===== src/rtl/serial_operand_serializer.sv =====
// serial_operand_serializer: frames two parallel operands MSB-first
// for the serial magnitude comparator, with clear and done pulses.
module serial_operand_serializer #(
   parameter int WIDTH = 3
) (
   input  logic             clk,
   input  logic             reset,
   input  logic             start,
   input  logic [WIDTH-1:0] op_a,
   input  logic [WIDTH-1:0] op_b,
   output logic             a,
   output logic             b,
   output logic             bit_valid,
   output logic             cmp_clr,
   output logic             busy,
   output logic             done
);

   localparam int CW = $clog2(WIDTH) + 1;
   localparam logic [CW-1:0] CNT_INIT = CW'(WIDTH - 1);
   localparam logic [CW-1:0] CNT_ONE  = CW'(1);

   typedef enum logic [1:0] {
      S_IDLE,
      S_CLEAR,
      S_SHIFT,
      S_DONE
   } state_t;

   state_t           r_state;
   state_t           w_state;
   logic [WIDTH-1:0] r_sh_a;
   logic [WIDTH-1:0] r_sh_b;
   logic [WIDTH-1:0] w_sh_a;
   logic [WIDTH-1:0] w_sh_b;
   logic [CW-1:0]    r_cnt;
   logic [CW-1:0]    w_cnt;
   logic             r_a;
   logic             r_b;
   logic             r_bit_valid;
   logic             r_cmp_clr;
   logic             r_busy;
   logic             r_done;
   logic             w_a;
   logic             w_b;
   logic             w_bit_valid;
   logic             w_cmp_clr;
   logic             w_busy;
   logic             w_done;

   always_ff @(posedge clk) begin
      if (reset) begin
         r_state     <= S_IDLE;
         r_sh_a      <= '0;
         r_sh_b      <= '0;
         r_cnt       <= '0;
         r_a         <= 1'b0;
         r_b         <= 1'b0;
         r_bit_valid <= 1'b0;
         r_cmp_clr   <= 1'b0;
         r_busy      <= 1'b0;
         r_done      <= 1'b0;
      end else begin
         r_state     <= w_state;
         r_sh_a      <= w_sh_a;
         r_sh_b      <= w_sh_b;
         r_cnt       <= w_cnt;
         r_a         <= w_a;
         r_b         <= w_b;
         r_bit_valid <= w_bit_valid;
         r_cmp_clr   <= w_cmp_clr;
         r_busy      <= w_busy;
         r_done      <= w_done;
      end
   end

   // Outputs are computed here and registered, so every pin is a flop.
   always_comb begin
      w_state     = r_state;
      w_sh_a      = r_sh_a;
      w_sh_b      = r_sh_b;
      w_cnt       = r_cnt;
      w_a         = 1'b0;
      w_b         = 1'b0;
      w_bit_valid = 1'b0;
      w_cmp_clr   = 1'b0;
      w_busy      = r_busy;
      w_done      = 1'b0;
      unique case (r_state)
         S_IDLE: begin
            w_busy = 1'b0;
            if (start) begin
               w_sh_a    = op_a;
               w_sh_b    = op_b;
               w_cnt     = CNT_INIT;
               w_cmp_clr = 1'b1;
               w_busy    = 1'b1;
               w_state   = S_CLEAR;
            end
         end
         S_CLEAR: begin
            w_a         = r_sh_a[WIDTH-1];
            w_b         = r_sh_b[WIDTH-1];
            w_bit_valid = 1'b1;
            w_sh_a      = r_sh_a << 1;
            w_sh_b      = r_sh_b << 1;
            w_state     = S_SHIFT;
         end
         S_SHIFT: begin
            if (r_cnt != '0) begin
               w_cnt       = r_cnt - CNT_ONE;
               w_a         = r_sh_a[WIDTH-1];
               w_b         = r_sh_b[WIDTH-1];
               w_bit_valid = 1'b1;
               w_sh_a      = r_sh_a << 1;
               w_sh_b      = r_sh_b << 1;
            end else begin
               w_done  = 1'b1;
               w_state = S_DONE;
            end
         end
         S_DONE: begin
            w_busy  = 1'b0;
            w_state = S_IDLE;
         end
         default: begin
            w_busy  = 1'b0;
            w_state = S_IDLE;
         end
      endcase
   end

   assign a         = r_a;
   assign b         = r_b;
   assign bit_valid = r_bit_valid;
   assign cmp_clr   = r_cmp_clr;
   assign busy      = r_busy;
   assign done      = r_done;

endmodule

===== config.mk =====
export PLATFORM = asap7
export DESIGN_NAME = serial_operand_serializer
export DESIGN_NICKNAME = d
export VERILOG_FILES = /design/src/rtl/serial_operand_serializer.sv
export SDC_FILE = /design/constraint.sdc
export NUM_CORES = 1
export LEC_CHECK = 0
export ABC_AREA = 0
export ABC_CLOCK_PERIOD_IN_PS = 530
export BUFFER_PORTS_ARGS = -buffer_cell BUFx2_ASAP7_75t_R
export CORE_UTILIZATION = 50
export CORNER = WC
export DETAILED_ROUTE_END_ITERATION = 7
export GPL_ROUTABILITY_DRIVEN = 0
export PLACE_DENSITY = 0.73
export SYNTH_ARGS = -nofsm -noshare
export SYNTH_HDL_FRONTEND = slang
export SYNTH_SLANG_ARGS = --single-unit

===== constraint.sdc =====
# times in ps, capacitances in fF
create_clock -name clk -period 530 [get_ports clk]
set_input_delay 159 -clock clk [delete_from_list [all_inputs] [get_ports clk]]
set_output_delay 159 -clock clk [all_outputs]
set_load 2 [all_outputs]

Word-level counts from Yosys, hierarchy flattened --
Cells that the tools add are included.
Word-level totals: register bits 17, input bits 9, logic and storage cells 50
Cells by class: add/sub/neg operators 1, eq/ne operators 6, muxes and demuxes 21, bitwise logic cells 2, reduce and logical (&&, ||, !) cells 10
Operators by type and width (count):
- 3-bit two-way mux | 6
- 3-bit one-hot mux with 3 select lines | 2
- 1-bit one-hot mux with 2 select lines | 4
- 2-bit one-hot mux with 4 select lines | 1
- 2-bit inequality test, second input constant | 3
- 3-bit one-hot mux with 2 select lines | 1
- 3-bit AND reduction | 2
- 3-bit nonzero test | 2
- 1-bit two-way mux | 5
- 2-bit equality test, second input constant | 2
- 2-bit two-way mux | 2
- 2-bit nonzero test | 2
- 2-bit OR reduction | 2
- 3-bit by 1-bit subtractor with 3-bit output, second input constant | 1
- 2-bit by 1-bit equality test with 1-bit output, second input constant | 1
- 2-bit zero test | 1
- 1-bit inverter | 2
- 2-bit AND reduction | 1

Depth between registers and ports, before layout --
Gate-level depths: netlist (run 1).
depth after elaboration 3, gate-level depth with buffers 5, gate-level depth less buffers 4

Worst setup path after synthesis (run 1) --
OpenSTA, ideal clock, no wires.
path type in2reg, start point input start, end point register r_sh_a[0], library setup time 28.7 ps, arrival 299.4 ps, required time 501.3 ps, slack 201.9 ps, cell stages on the path 4, path buffers 1, cells stage by stage BUFx4f > OAI21x1 > AND2x4 > AO21x1
Between the ends: longest elaborated chain between the ends 2
RTL lines:
- start: declaration | RTL line 8 | input logic start,
- 2-bit inequality test (no source line)
- 3-bit AND reduction (no source line)
- end signal: assignment | RTL line 65 | r_sh_a <= w_sh_a;
- end: declaration | RTL line 32 | logic [WIDTH-1:0] r_sh_a;
No other way between the ends. A chain may end at the register's enable or synchronous reset.

Worst setup path after layout (run 1) --
start point register r_busy, in the netlist busy, end point output busy
RTL lines:
- start: declaration | RTL line 42 | logic r_busy;
- start signal: assignment | RTL line 72 | r_busy <= w_busy;
- end: declaration | RTL line 15 | output logic busy,
No word-level cell between the ends.

==> results of run 1 <==
==> area by class of cell <==
cell class	count	share of cell area [%]
flip-flops and latches	17	37.28
multi-input cells	47	41.23
clock buffers	4	2.193
well taps	34	7.456
repair buffers	14	7.675
inverters	12	4.167
==> stage by stage <==
stage	hold WS [ps]	setup WS (ps)	utilization [%]	total power, mW	instances
floorplan	81.25	201.9	-	0.05513	80
global placement	85.13	146.1	59.63	0.05732	124
detailed placement	85.52	142.4	59.63	0.05746	124
CTS	85.41	165.7	60.96	0.07123	128
global route	88.09	156.2	60.96	0.07333	128
finish	84.36	167.8	60.96	0.07086	128
==> placed cells by master (no fill, tap or decap), types with 2 or more instances in the layout <==
| cell | n |
|---|---|
| NOR2x1_ASAP7_75t_R | 9 |
| AND2x2_ASAP7_75t_R | 3 |
| AOI211x1_ASAP7_75t_R | 5 |
| NAND2x1_ASAP7_75t_R | 3 |
| BUFx2_ASAP7_75t_R | 18 |
| INVx1_ASAP7_75t_R | 11 |
| DFFHQNx1_ASAP7_75t_R | 17 |
| AND3x1_ASAP7_75t_R | 3 |
| AOI221x1_ASAP7_75t_R | 4 |
| OA21x2_ASAP7_75t_R | 2 |
| AO21x1_ASAP7_75t_R | 6 |
| AND5x1_ASAP7_75t_R | 2 |
| AO32x1_ASAP7_75t_R | 2 |
==> state kept, by name (all words and copies together) (netlist names) <==
register   count
b              1
r_sh_b         3
r_cnt          3
cmp_clr        1
r_state        2
a              1
bit_valid      1
busy           1
r_sh_a         3
done           1
==> worst max-delay path, cell delays in order (launching register included) <==
cell and delay (ps):
DFFHQNx1_ASAP7_75t_R 83, INVx1_ASAP7_75t_R 21, BUFx2_ASAP7_75t_R 34
==> cells by family (layout without fill, tap and decap cells) <==
kind of cell           count (synthesis)  in the layout  share of synthesized area (%)
AND/OR/NAND/NOR                       24             24                          20.00
flip-flops                            17             17                          43.31
buffers and inverters                 16             30                          8.790
XOR/XNOR                               1              1                          1.401
AO/OA/AOI/OAI                         22             22                          26.50
==> per-layer routing <==
layer / wire (microns) / share of wire, % / track usage, % / vias up
M7: 0 / 0 / 0 / -
M2: 66 / 39 / 10.72 / 380
M5: 13 / 7.7 / 3.547 / 0
M4: 11 / 6.5 / 2.310 / 16
M3: 77 / 46 / 9.377 / 31
M1: - / - / - / 302
M6: 0 / 0 / 0 / 0
==> path summary, 6_finish.rpt <==
kind               from         to  slack [ps]  cells after the start
max                busy       busy         168                      2
min           r_sh_a[2]          a          84                      1
max reg2reg  r_state[1]  r_sh_a[1]         178                      4
min reg2reg   r_sh_a[2]          a          84                      1
==> power by group <==
part           internal, mW  switching (mW)  leakage [nW]
registers            0.0349         0.00350          46.0
clock network       0.00597         0.00878          3.77
logic               0.00815         0.00938          88.0
total                0.0491          0.0217           138
==> run_summary.xml, run 1 <==
<?xml version="1.0" encoding="UTF-8"?>
<metrics>
  <group name="routing">
    <metric name="route.detailed.vias_per_inst" unit="">5.695</metric>
    <metric name="wl_per_cell" unit="microns">1.313</metric>
    <metric name="detail-route-antenna-nets" unit="">0</metric>
    <metric name="wirelength" unit="microns">168</metric>
    <metric name="drt-initial-drc-count" unit="">16</metric>
    <metric name="drt_pre_antenna_iters" unit="">2</metric>
    <metric name="overall_via_count_from_detail_route" unit="">729</metric>
    <metric name="drt_drc_violations_left" unit="">0</metric>
  </group>
  <group name="power_and_ir_drop">
    <metric name="worst_ir_drop_vdd" unit="mV">2.042</metric>
    <metric name="reported_leakage_power" unit="nW">137.8</metric>
    <metric name="power_density" unit="nW/um^2">5329</metric>
  </group>
  <group name="die">
    <metric name="fp.dieArea" unit="sq um">46.02</metric>
    <metric name="core_area" unit="sq um">21.81</metric>
    <metric name="chipWidth" unit="microns">6.784</metric>
    <metric name="pin_count" unit="">15</metric>
    <metric name="initial_utilization" unit="%">52.47</metric>
    <metric name="placementRows" unit="">17</metric>
    <metric name="chip_height" unit="microns">6.784</metric>
  </group>
  <group name="timing">
    <metric name="max_freq" unit="MHz">2761</metric>
    <metric name="max_slew.worst_pin.slew" unit="ps">134.3</metric>
    <metric name="slew_headroom" unit="%">58.03</metric>
    <metric name="timing.final.crit_period" unit="ps">362.2</metric>
    <metric name="final_min_period_over_clock_period" unit="%">68.35</metric>
    <metric name="slew_violations" unit="">0</metric>
    <metric name="rsz0062_at_grt" unit="">no</metric>
    <metric name="worst_clock_skew" unit="ps">5.901</metric>
    <metric name="total_of_endpoints_with_negative_setup_slack_in_the_final_report" unit="">0</metric>
    <metric name="final_hold_viol_count" unit="">0</metric>
    <metric name="tns_setup" unit="ps">0</metric>
  </group>
  <group name="worst_setup_path">
    <metric name="worst_ep_arrival_time" unit="ps">203</metric>
    <metric name="setup.worst_path.class" unit="">reg2out</metric>
    <metric name="timing.critical_path.from_type" unit="">flop</metric>
    <metric name="worst-path-max-fanout" unit="">2</metric>
    <metric name="worstSetupEndpointType" unit="">output pin</metric>
    <metric name="crit_required" unit="ps">371</metric>
  </group>
  <group name="run">
    <metric name="max-cap-violations" unit="">0</metric>
  </group>
  <group name="cts">
    <metric name="clock_latency" unit="ps">65</metric>
    <metric name="clock_tree.buffer_depth" unit="">2</metric>
    <metric name="cts.sink_count" unit="">17</metric>
    <metric name="clock_tree_from_tritoncts" unit="">done</metric>
    <metric name="cts-buffers-inserted" unit="">3</metric>
    <metric name="ctsResizeCount" unit="">0</metric>
    <metric name="cts-htree-levels" unit="">1</metric>
    <metric name="postCtsSetupBuffers" unit="">0</metric>
    <metric name="cts-root-buf" unit="">BUFx2_ASAP7_75t_R</metric>
    <metric name="path_clk_slew" unit="ps">45</metric>
    <metric name="cts-hold-fix-buffers" unit="">0</metric>
  </group>
  <group name="final_layout">
    <metric name="syn2layout_area_growth" unit="%">16.18</metric>
    <metric name="nFillCells" unit="">121</metric>
    <metric name="post_route_cells_drive_above_1_share" unit="%">30.85</metric>
    <metric name="final_area" unit="sq um">13.30</metric>
    <metric name="antennaDiodeCount" unit="">0</metric>
    <metric name="area.sequential" unit="sq um">4.957</metric>
    <metric name="final_nets" unit="">104</metric>
    <metric name="area_occupied_by_multi_input_gates" unit="sq um">5.482</metric>
  </group>
  <group name="synthesis">
    <metric name="synth.top_cell.area_share" unit="%">43.31</metric>
    <metric name="yosys-top-cells-count" unit="">17 x DFFHQNx1_ASAP7_75t_R, 11 x INVx1_ASAP7_75t_R, 9 x NOR2x1_ASAP7_75t_R</metric>
    <metric name="synth_nets" unit="">89</metric>
    <metric name="yosys_register_bits" unit="">17</metric>
    <metric name="synth.cell_area" unit="sq um">11.45</metric>
    <metric name="synth_top_cells_by_area" unit="">DFFHQNx1_ASAP7_75t_R 43%, AOI211x1_ASAP7_75t_R 7.6%, AOI221x1_ASAP7_75t_R 7.1%, NOR2x1_ASAP7_75t_R 6.9%, AO21x1_ASAP7_75t_R 4.6%</metric>
    <metric name="syn_warnings" unit="">1</metric>
    <metric name="synthMostInstantiatedCell" unit="">DFFHQNx1_ASAP7_75t_R</metric>
    <metric name="synth.largest_area_cell" unit="">DFFHQNx1_ASAP7_75t_R</metric>
    <metric name="avgSynthCellArea" unit="sq um">0.1431</metric>
    <metric name="synth_cells" unit="">80</metric>
    <metric name="async_reset_ff_share" unit="%">0</metric>
    <metric name="yosys_most_used_dff" unit="">DFFHQNx1_ASAP7_75t_R</metric>
    <metric name="synth_cell_types" unit="">25</metric>
    <metric name="yosysSeqAreaShare" unit="%">43.31</metric>
  </group>
  <group name="global_routing">
    <metric name="vias_in_the_first_global_route" unit="">753</metric>
    <metric name="gr-usage-all-layers" unit="%">5.233</metric>
    <metric name="overflow" unit="">0</metric>
    <metric name="grt_start_max_net_pins" unit="">13</metric>
    <metric name="first_pass_grt_wire_length" unit="microns">291</metric>
  </group>
  <group name="placed_design">
    <metric name="place.detailed.hpwl" unit="microns">131.2</metric>
    <metric name="port_buffers" unit="">14</metric>
    <metric name="post_dp_cell_area" unit="sq um">13.01</metric>
  </group>
  <group name="worst_hold_path">
    <metric name="timing.hold.worst.class" unit="">reg2reg</metric>
  </group>
  <group name="run_status">
    <metric name="outcome" unit="">complete, no violations</metric>
  </group>
</metrics>
No activity file was read; power rests on OpenSTA's default activity.
==> run 2: changes to the inputs <==
ABC_CLOCK_PERIOD_IN_PS = 380   (was 530)
clock period = 380 ps   (was 530 ps; I/O delays follow)
==> run_summary.xml, run 2 (synthesis results as in run 1) <==
<?xml version="1.0" encoding="UTF-8"?>
<metrics>
  <group name="run_status">
    <metric name="outcome" unit="">complete, no violations</metric>
  </group>
  <group name="cts">
    <metric name="cts-hold-fix-buffers" unit="">0</metric>
    <metric name="cts.sink_count" unit="">17</metric>
    <metric name="ctsResizeCount" unit="">0</metric>
    <metric name="cts-root-buf" unit="">BUFx2_ASAP7_75t_R</metric>
    <metric name="clock_tree_from_tritoncts" unit="">done</metric>
    <metric name="cts-htree-levels" unit="">1</metric>
    <metric name="postCtsSetupBuffers" unit="">0</metric>
    <metric name="clock_tree.buffer_depth" unit="">2</metric>
    <metric name="clock_latency" unit="ps">64</metric>
    <metric name="cts-buffers-inserted" unit="">3</metric>
    <metric name="path_clk_slew" unit="ps">45</metric>
  </group>
  <group name="timing">
    <metric name="worst_hold_slack" unit="ps">74.66</metric>
    <metric name="slew_violations" unit="">0</metric>
    <metric name="slew_headroom" unit="%">63.81</metric>
    <metric name="total_of_endpoints_with_negative_setup_slack_in_the_final_report" unit="">0</metric>
    <metric name="final_hold_viol_count" unit="">0</metric>
    <metric name="final_min_period_over_clock_period" unit="%">88.70</metric>
    <metric name="max_slew.worst_pin.slew" unit="ps">115.8</metric>
    <metric name="rsz0062_at_grt" unit="">no</metric>
    <metric name="timing.final.crit_period" unit="ps">337.1</metric>
    <metric name="max_freq" unit="MHz">2967</metric>
    <metric name="worst_clock_skew" unit="ps">5.371</metric>
    <metric name="tns_setup" unit="ps">0</metric>
    <metric name="worst_slack" unit="ps">42.93</metric>
  </group>
  <group name="placed_design">
    <metric name="placement.setup.worst_slack" unit="ps">50.51</metric>
    <metric name="post-place-cells" unit="">127</metric>
    <metric name="port_buffers" unit="">14</metric>
    <metric name="post_dp_cell_area" unit="sq um">13.22</metric>
    <metric name="place.detailed.hpwl" unit="microns">133.5</metric>
  </group>
  <group name="worst_hold_path">
    <metric name="timing.hold.worst.class" unit="">in2reg</metric>
    <metric name="min_delay_path_depth" unit="">2</metric>
    <metric name="worst_hold_startpoint" unit="">reset</metric>
    <metric name="holdPathEnd" unit="">r_cnt[1]</metric>
  </group>
  <group name="die">
    <metric name="placementRows" unit="">17</metric>
    <metric name="initial_utilization" unit="%">52.47</metric>
    <metric name="fp.dieArea" unit="sq um">46.02</metric>
    <metric name="chip_height" unit="microns">6.784</metric>
    <metric name="chipWidth" unit="microns">6.784</metric>
    <metric name="core_area" unit="sq um">21.81</metric>
    <metric name="pin_count" unit="">15</metric>
  </group>
  <group name="final_layout">
    <metric name="post_route_cells_drive_above_1_share" unit="%">32.99</metric>
    <metric name="layout.cells.most_common" unit="">BUFx2_ASAP7_75t_R</metric>
    <metric name="final_area" unit="sq um">13.52</metric>
    <metric name="finish.cell_count_without_fillers" unit="">131</metric>
    <metric name="fin_util" unit="%">61.97</metric>
    <metric name="final_nets" unit="">107</metric>
    <metric name="largestRegisters" unit="">r_cnt (3), r_sh_a (3), r_sh_b (3)</metric>
    <metric name="syn2layout_area_growth" unit="%">18.09</metric>
    <metric name="antennaDiodeCount" unit="">0</metric>
    <metric name="mostFrequentLayoutCells" unit="">21 x BUFx2_ASAP7_75t_R, 17 x DFFHQNx1_ASAP7_75t_R, 11 x INVx1_ASAP7_75t_R, 9 x NOR2x1_ASAP7_75t_R, 6 x AO21x1_ASAP7_75t_R</metric>
  </group>
  <group name="worst_setup_path">
    <metric name="timing.critical_path.from_type" unit="">flop</metric>
    <metric name="worst_case_register_to_register_setup_slack" unit="ps">43</metric>
    <metric name="setup.worst_path.class" unit="">reg2reg</metric>
    <metric name="timing.reg2reg.worst_path_depth" unit="">4</metric>
    <metric name="critical_path.reg2reg.endpoint" unit="">r_sh_a[1]</metric>
    <metric name="worstSetupEndpointType" unit="">flop</metric>
    <metric name="worst_ep_arrival_time" unit="ps">378</metric>
    <metric name="crit_required" unit="ps">421</metric>
    <metric name="worst-path-max-fanout" unit="">9</metric>
    <metric name="rr_startpoint" unit="">r_state[1]</metric>
  </group>
  <group name="routing">
    <metric name="detail-route-antenna-nets" unit="">0</metric>
    <metric name="drt_pre_antenna_iters" unit="">2</metric>
    <metric name="drt-initial-drc-count" unit="">20</metric>
    <metric name="drt-m2-wl" unit="microns">62</metric>
    <metric name="overall_via_count_from_detail_route" unit="">737</metric>
    <metric name="drt_drc_violations_left" unit="">0</metric>
    <metric name="route.detailed.vias_per_inst" unit="">5.626</metric>
    <metric name="wl_per_cell" unit="microns">1.305</metric>
    <metric name="wirelength" unit="microns">171</metric>
    <metric name="m3RoutedLength" unit="microns">85</metric>
    <metric name="wl_m4" unit="microns">11</metric>
  </group>
  <group name="global_routing">
    <metric name="gr-usage-all-layers" unit="%">5.237</metric>
    <metric name="first_pass_grt_wire_length" unit="microns">291</metric>
    <metric name="vias_in_the_first_global_route" unit="">705</metric>
    <metric name="overflow" unit="">0</metric>
    <metric name="grt_start_max_net_pins" unit="">10</metric>
  </group>
  <group name="power_and_ir_drop">
    <metric name="proportion_of_power_drawn_by_flip_flops_and_latches" unit="%">53.5</metric>
    <metric name="power.combinational.fraction" unit="%">26.0</metric>
    <metric name="worst_ir_drop_vdd" unit="mV">2.428</metric>
    <metric name="reported_leakage_power" unit="nW">141.0</metric>
    <metric name="p_int" unit="mW">0.06900</metric>
    <metric name="total_switching_power" unit="mW">0.03044</metric>
    <metric name="power_density" unit="nW/um^2">7368</metric>
    <metric name="pwr-share-clk" unit="%">20.6</metric>
    <metric name="p_sw_share" unit="%">30.56</metric>
    <metric name="totalPowerFinal" unit="mW">0.09958</metric>
  </group>
  <group name="run">
    <metric name="max-cap-violations" unit="">0</metric>
  </group>
</metrics>
[run 2: critical path, cell delays in order, from the launching register on]
cell and delay (ps):
DFFHQNx1_ASAP7_75t_R 131, XNOR2x2_ASAP7_75t_R 102, NOR2x1_ASAP7_75t_R 26, AOI221x1_ASAP7_75t_R 26
AOI211x1_ASAP7_75t_R 27
[run 2: layout make-up]
type | instances | area, sq um
fillers | 125 | 8.296
inverters | 12 | 0.5540
flip-flops and latches | 17 | 4.957
clock buffers | 4 | 0.2916
well taps | 34 | 0.9914
multi-input cells | 47 | 5.482
repair buffers | 17 | 1.239
[run 2: power groups by stage]
stage,sequential [mW],clock (mW),combinational (mW)
after floorplan,0.0533,0,0.0235
after global placement,0.0549,0,0.0256
after detailed placement,0.0550,0,0.0258
after CTS,0.0532,0.0208,0.0259
after global routing,0.0536,0.0223,0.0272
final,0.0532,0.0205,0.0259
[run 2: worst max path at each step]
| stage | from | to | slack, ps | cells past startpoint |
|---|---|---|---|---|
| 2_1_floorplan | r_cnt[1] | a | 79 | 4 |
| 3_3_place_gp | r_state[1] | r_sh_b[2] | 58 | 4 |
| 3_5_place_dp | r_state[1] | r_sh_b[1] | 51 | 4 |
| 4_1_cts | r_state[1] | r_sh_a[1] | 45 | 4 |
| 5_1_grt | r_state[1] | r_sh_a[1] | 28 | 4 |
| 6_report | r_state[1] | r_sh_a[1] | 43 | 4 |
[run 2: per-layer routing]
| layer | GRT usage (%) | part of all wire, % |
|---|---|---|
| M2 | 10.23 | 36 |
| M3 | 10.26 | 50 |
| M4 | 2.310 | 6.4 |
| M6 | 0 | 0 |
| M7 | 0 | 0 |
| M5 | 2.956 | 6.4 |
==> run 3: changes to the inputs <==
CORE_MARGIN = 2   (was unset)
==> run_summary.xml, run 3 (synthesis results as in run 1) <==
<?xml version="1.0" encoding="UTF-8"?>
<metrics>
  <group name="worst_hold_path">
    <metric name="min_delay_path_depth" unit="">3</metric>
    <metric name="timing.hold.worst.class" unit="">in2reg</metric>
  </group>
  <group name="die">
    <metric name="chipWidth" unit="microns">8.784</metric>
    <metric name="placementRows" unit="">17</metric>
    <metric name="chip_height" unit="microns">8.784</metric>
    <metric name="initial_utilization" unit="%">53.07</metric>
    <metric name="fp.dieArea" unit="sq um">77.16</metric>
    <metric name="core_area" unit="sq um">21.56</metric>
    <metric name="pin_count" unit="">15</metric>
  </group>
  <group name="final_layout">
    <metric name="antennaDiodeCount" unit="">0</metric>
    <metric name="nFillCells" unit="">119</metric>
    <metric name="fin_util" unit="%">62.68</metric>
    <metric name="mostFrequentLayoutCells" unit="">21 x BUFx2_ASAP7_75t_R, 17 x DFFHQNx1_ASAP7_75t_R, 11 x INVx1_ASAP7_75t_R, 9 x NOR2x1_ASAP7_75t_R, 6 x AO21x1_ASAP7_75t_R</metric>
    <metric name="layout.cells.most_common" unit="">BUFx2_ASAP7_75t_R</metric>
    <metric name="largestRegisters" unit="">r_cnt (3), r_sh_a (3), r_sh_b (3)</metric>
    <metric name="final_nets" unit="">107</metric>
    <metric name="post_route_cells_drive_above_1_share" unit="%">32.99</metric>
    <metric name="syn2layout_area_growth" unit="%">18.09</metric>
  </group>
  <group name="cts">
    <metric name="clock_tree.buffer_depth" unit="">2</metric>
    <metric name="cts-buffers-inserted" unit="">3</metric>
    <metric name="cts-htree-levels" unit="">1</metric>
    <metric name="clock_latency" unit="ps">64</metric>
    <metric name="cts-root-buf" unit="">BUFx2_ASAP7_75t_R</metric>
    <metric name="clock_tree_from_tritoncts" unit="">done</metric>
    <metric name="postCtsSetupBuffers" unit="">0</metric>
    <metric name="ctsResizeCount" unit="">0</metric>
    <metric name="cts-hold-fix-buffers" unit="">0</metric>
    <metric name="cts.sink_count" unit="">17</metric>
    <metric name="path_clk_slew" unit="ps">44</metric>
  </group>
  <group name="power_and_ir_drop">
    <metric name="total_switching_power" unit="mW">0.03001</metric>
    <metric name="totalPowerFinal" unit="mW">0.09914</metric>
    <metric name="p_sw_share" unit="%">30.27</metric>
    <metric name="power_density" unit="nW/um^2">7335</metric>
    <metric name="worst_ir_drop_vdd" unit="mV">2.651</metric>
    <metric name="pwr-share-clk" unit="%">20.5</metric>
    <metric name="proportion_of_power_drawn_by_flip_flops_and_latches" unit="%">53.4</metric>
    <metric name="reported_leakage_power" unit="nW">141.0</metric>
    <metric name="power.combinational.fraction" unit="%">26.1</metric>
    <metric name="p_int" unit="mW">0.06899</metric>
  </group>
  <group name="routing">
    <metric name="route.detailed.vias_per_inst" unit="">5.443</metric>
    <metric name="m3RoutedLength" unit="microns">80</metric>
    <metric name="detail-route-antenna-nets" unit="">0</metric>
    <metric name="drt_drc_violations_left" unit="">0</metric>
    <metric name="overall_via_count_from_detail_route" unit="">713</metric>
    <metric name="wirelength" unit="microns">176</metric>
    <metric name="drt_pre_antenna_iters" unit="">2</metric>
    <metric name="drt-initial-drc-count" unit="">29</metric>
    <metric name="wl_per_cell" unit="microns">1.344</metric>
    <metric name="drt-m2-wl" unit="microns">74</metric>
    <metric name="wl_m4" unit="microns">15</metric>
  </group>
  <group name="placed_design">
    <metric name="port_buffers" unit="">14</metric>
    <metric name="place.detailed.hpwl" unit="microns">145.6</metric>
    <metric name="placement.setup.worst_slack" unit="ps">56.92</metric>
  </group>
  <group name="timing">
    <metric name="final_min_period_over_clock_period" unit="%">87.09</metric>
    <metric name="worst_slack" unit="ps">49.07</metric>
    <metric name="slew_headroom" unit="%">67.79</metric>
    <metric name="tns_setup" unit="ps">0</metric>
    <metric name="timing.final.crit_period" unit="ps">330.9</metric>
    <metric name="final_hold_viol_count" unit="">0</metric>
    <metric name="max_freq" unit="MHz">3022</metric>
    <metric name="slew_violations" unit="">0</metric>
    <metric name="max_slew.worst_pin.slew" unit="ps">103.1</metric>
    <metric name="total_of_endpoints_with_negative_setup_slack_in_the_final_report" unit="">0</metric>
    <metric name="worst_clock_skew" unit="ps">5.367</metric>
    <metric name="rsz0062_at_grt" unit="">no</metric>
    <metric name="worst_hold_slack" unit="ps">80.10</metric>
  </group>
  <group name="worst_setup_path">
    <metric name="cp-endpoint" unit="">r_sh_b[2]</metric>
    <metric name="critical_path.cell_chain" unit="">XNOR2x2, NOR2x1, AOI221x1, AOI211x1</metric>
    <metric name="crit_required" unit="ps">419</metric>
    <metric name="critical_path.reg2reg.endpoint" unit="">r_sh_b[2]</metric>
    <metric name="setup.worst_path.class" unit="">reg2reg</metric>
    <metric name="rr_startpoint" unit="">r_state[1]</metric>
    <metric name="worstSetupStartpoint" unit="">r_state[1]</metric>
    <metric name="timing.critical_path.from_type" unit="">flop</metric>
    <metric name="worstSetupEndpointType" unit="">flop</metric>
    <metric name="critical-path-max-stage-delay" unit="ps">125</metric>
    <metric name="worst_case_register_to_register_setup_slack" unit="ps">49</metric>
    <metric name="worst-path-max-fanout" unit="">9</metric>
    <metric name="timing.reg2reg.worst_path_depth" unit="">4</metric>
    <metric name="worst_ep_arrival_time" unit="ps">370</metric>
    <metric name="critical_path.slowest_cell" unit="">DFFHQNx1_ASAP7_75t_R</metric>
  </group>
  <group name="global_routing">
    <metric name="grt_start_max_net_pins" unit="">12</metric>
    <metric name="gr-usage-all-layers" unit="%">2.997</metric>
    <metric name="overflow" unit="">0</metric>
    <metric name="first_pass_grt_wire_length" unit="microns">306</metric>
    <metric name="vias_in_the_first_global_route" unit="">676</metric>
  </group>
  <group name="run_status">
    <metric name="outcome" unit="">complete, no violations</metric>
  </group>
  <group name="run">
    <metric name="max-cap-violations" unit="">0</metric>
  </group>
</metrics>
[run 3: cell counts in the layout (fill, tap and decap cells not counted)]
Identical to the previous run, type by type.
[run 3: worst min path at each step]
| stage | from | endpoint | slack, ps |
|---|---|---|---|
| 3_5_place_dp | r_sh_b[2] | b | 86 |
| 6_report | op_b[1] | r_sh_b[1] | 80 |
| 5_1_grt | op_b[1] | r_sh_b[1] | 79 |
| 2_1_floorplan | r_sh_a[2] | a | 81 |
| 3_3_place_gp | r_sh_b[2] | b | 83 |
| 4_1_cts | op_b[1] | r_sh_b[1] | 80 |
[run 3: power by group through the flow]
stage               clock (mW)  sequential (mW)  combinational (mW)
floorplan                    0           0.0533              0.0235
global placement             0           0.0547              0.0259
detailed placement           0           0.0547              0.0261
CTS                     0.0207           0.0530              0.0262
global route            0.0220           0.0533              0.0274
finish                  0.0204           0.0529              0.0258
[run 3: worst max-delay path: cells and delay by family, from the launching register on]
family | cells | cell delay, ps
DFF | 1 | 125
and+or+nand+nor | 1 | 26
AOI/OAI and AO/OA | 2 | 55
xor gates and xnor gates | 1 | 99
[run 3: final cells by class]
cell class,instances,area [sq um],area share (%)
Multi-Input combinational cell,47,5.482,40.56
Sequential cell,17,4.957,36.68
Timing Repair Buffer,17,1.239,9.169
Tap cell,34,0.9914,7.335
Inverter,12,0.5540,4.099
Clock buffer,4,0.2916,2.157
[run 3: per-layer routing]
metal  up-vias  share of wire (%)  global-route usage, %
M7           -                  0                      0
M6           0                  0                      0
M5           0                2.8                 0.8561
M4           9                8.5                  1.638
M3          32                 45                  5.529
M2         364                 42                  6.612
M1         308                  -                      -
[run 3: stage by stage]
step	std cells	area (sq um)
after floorplan	80	11.45
after global placement	127	13.22
after detailed placement	127	13.22
after CTS	131	13.52
after global routing	131	13.52
final	131	13.52
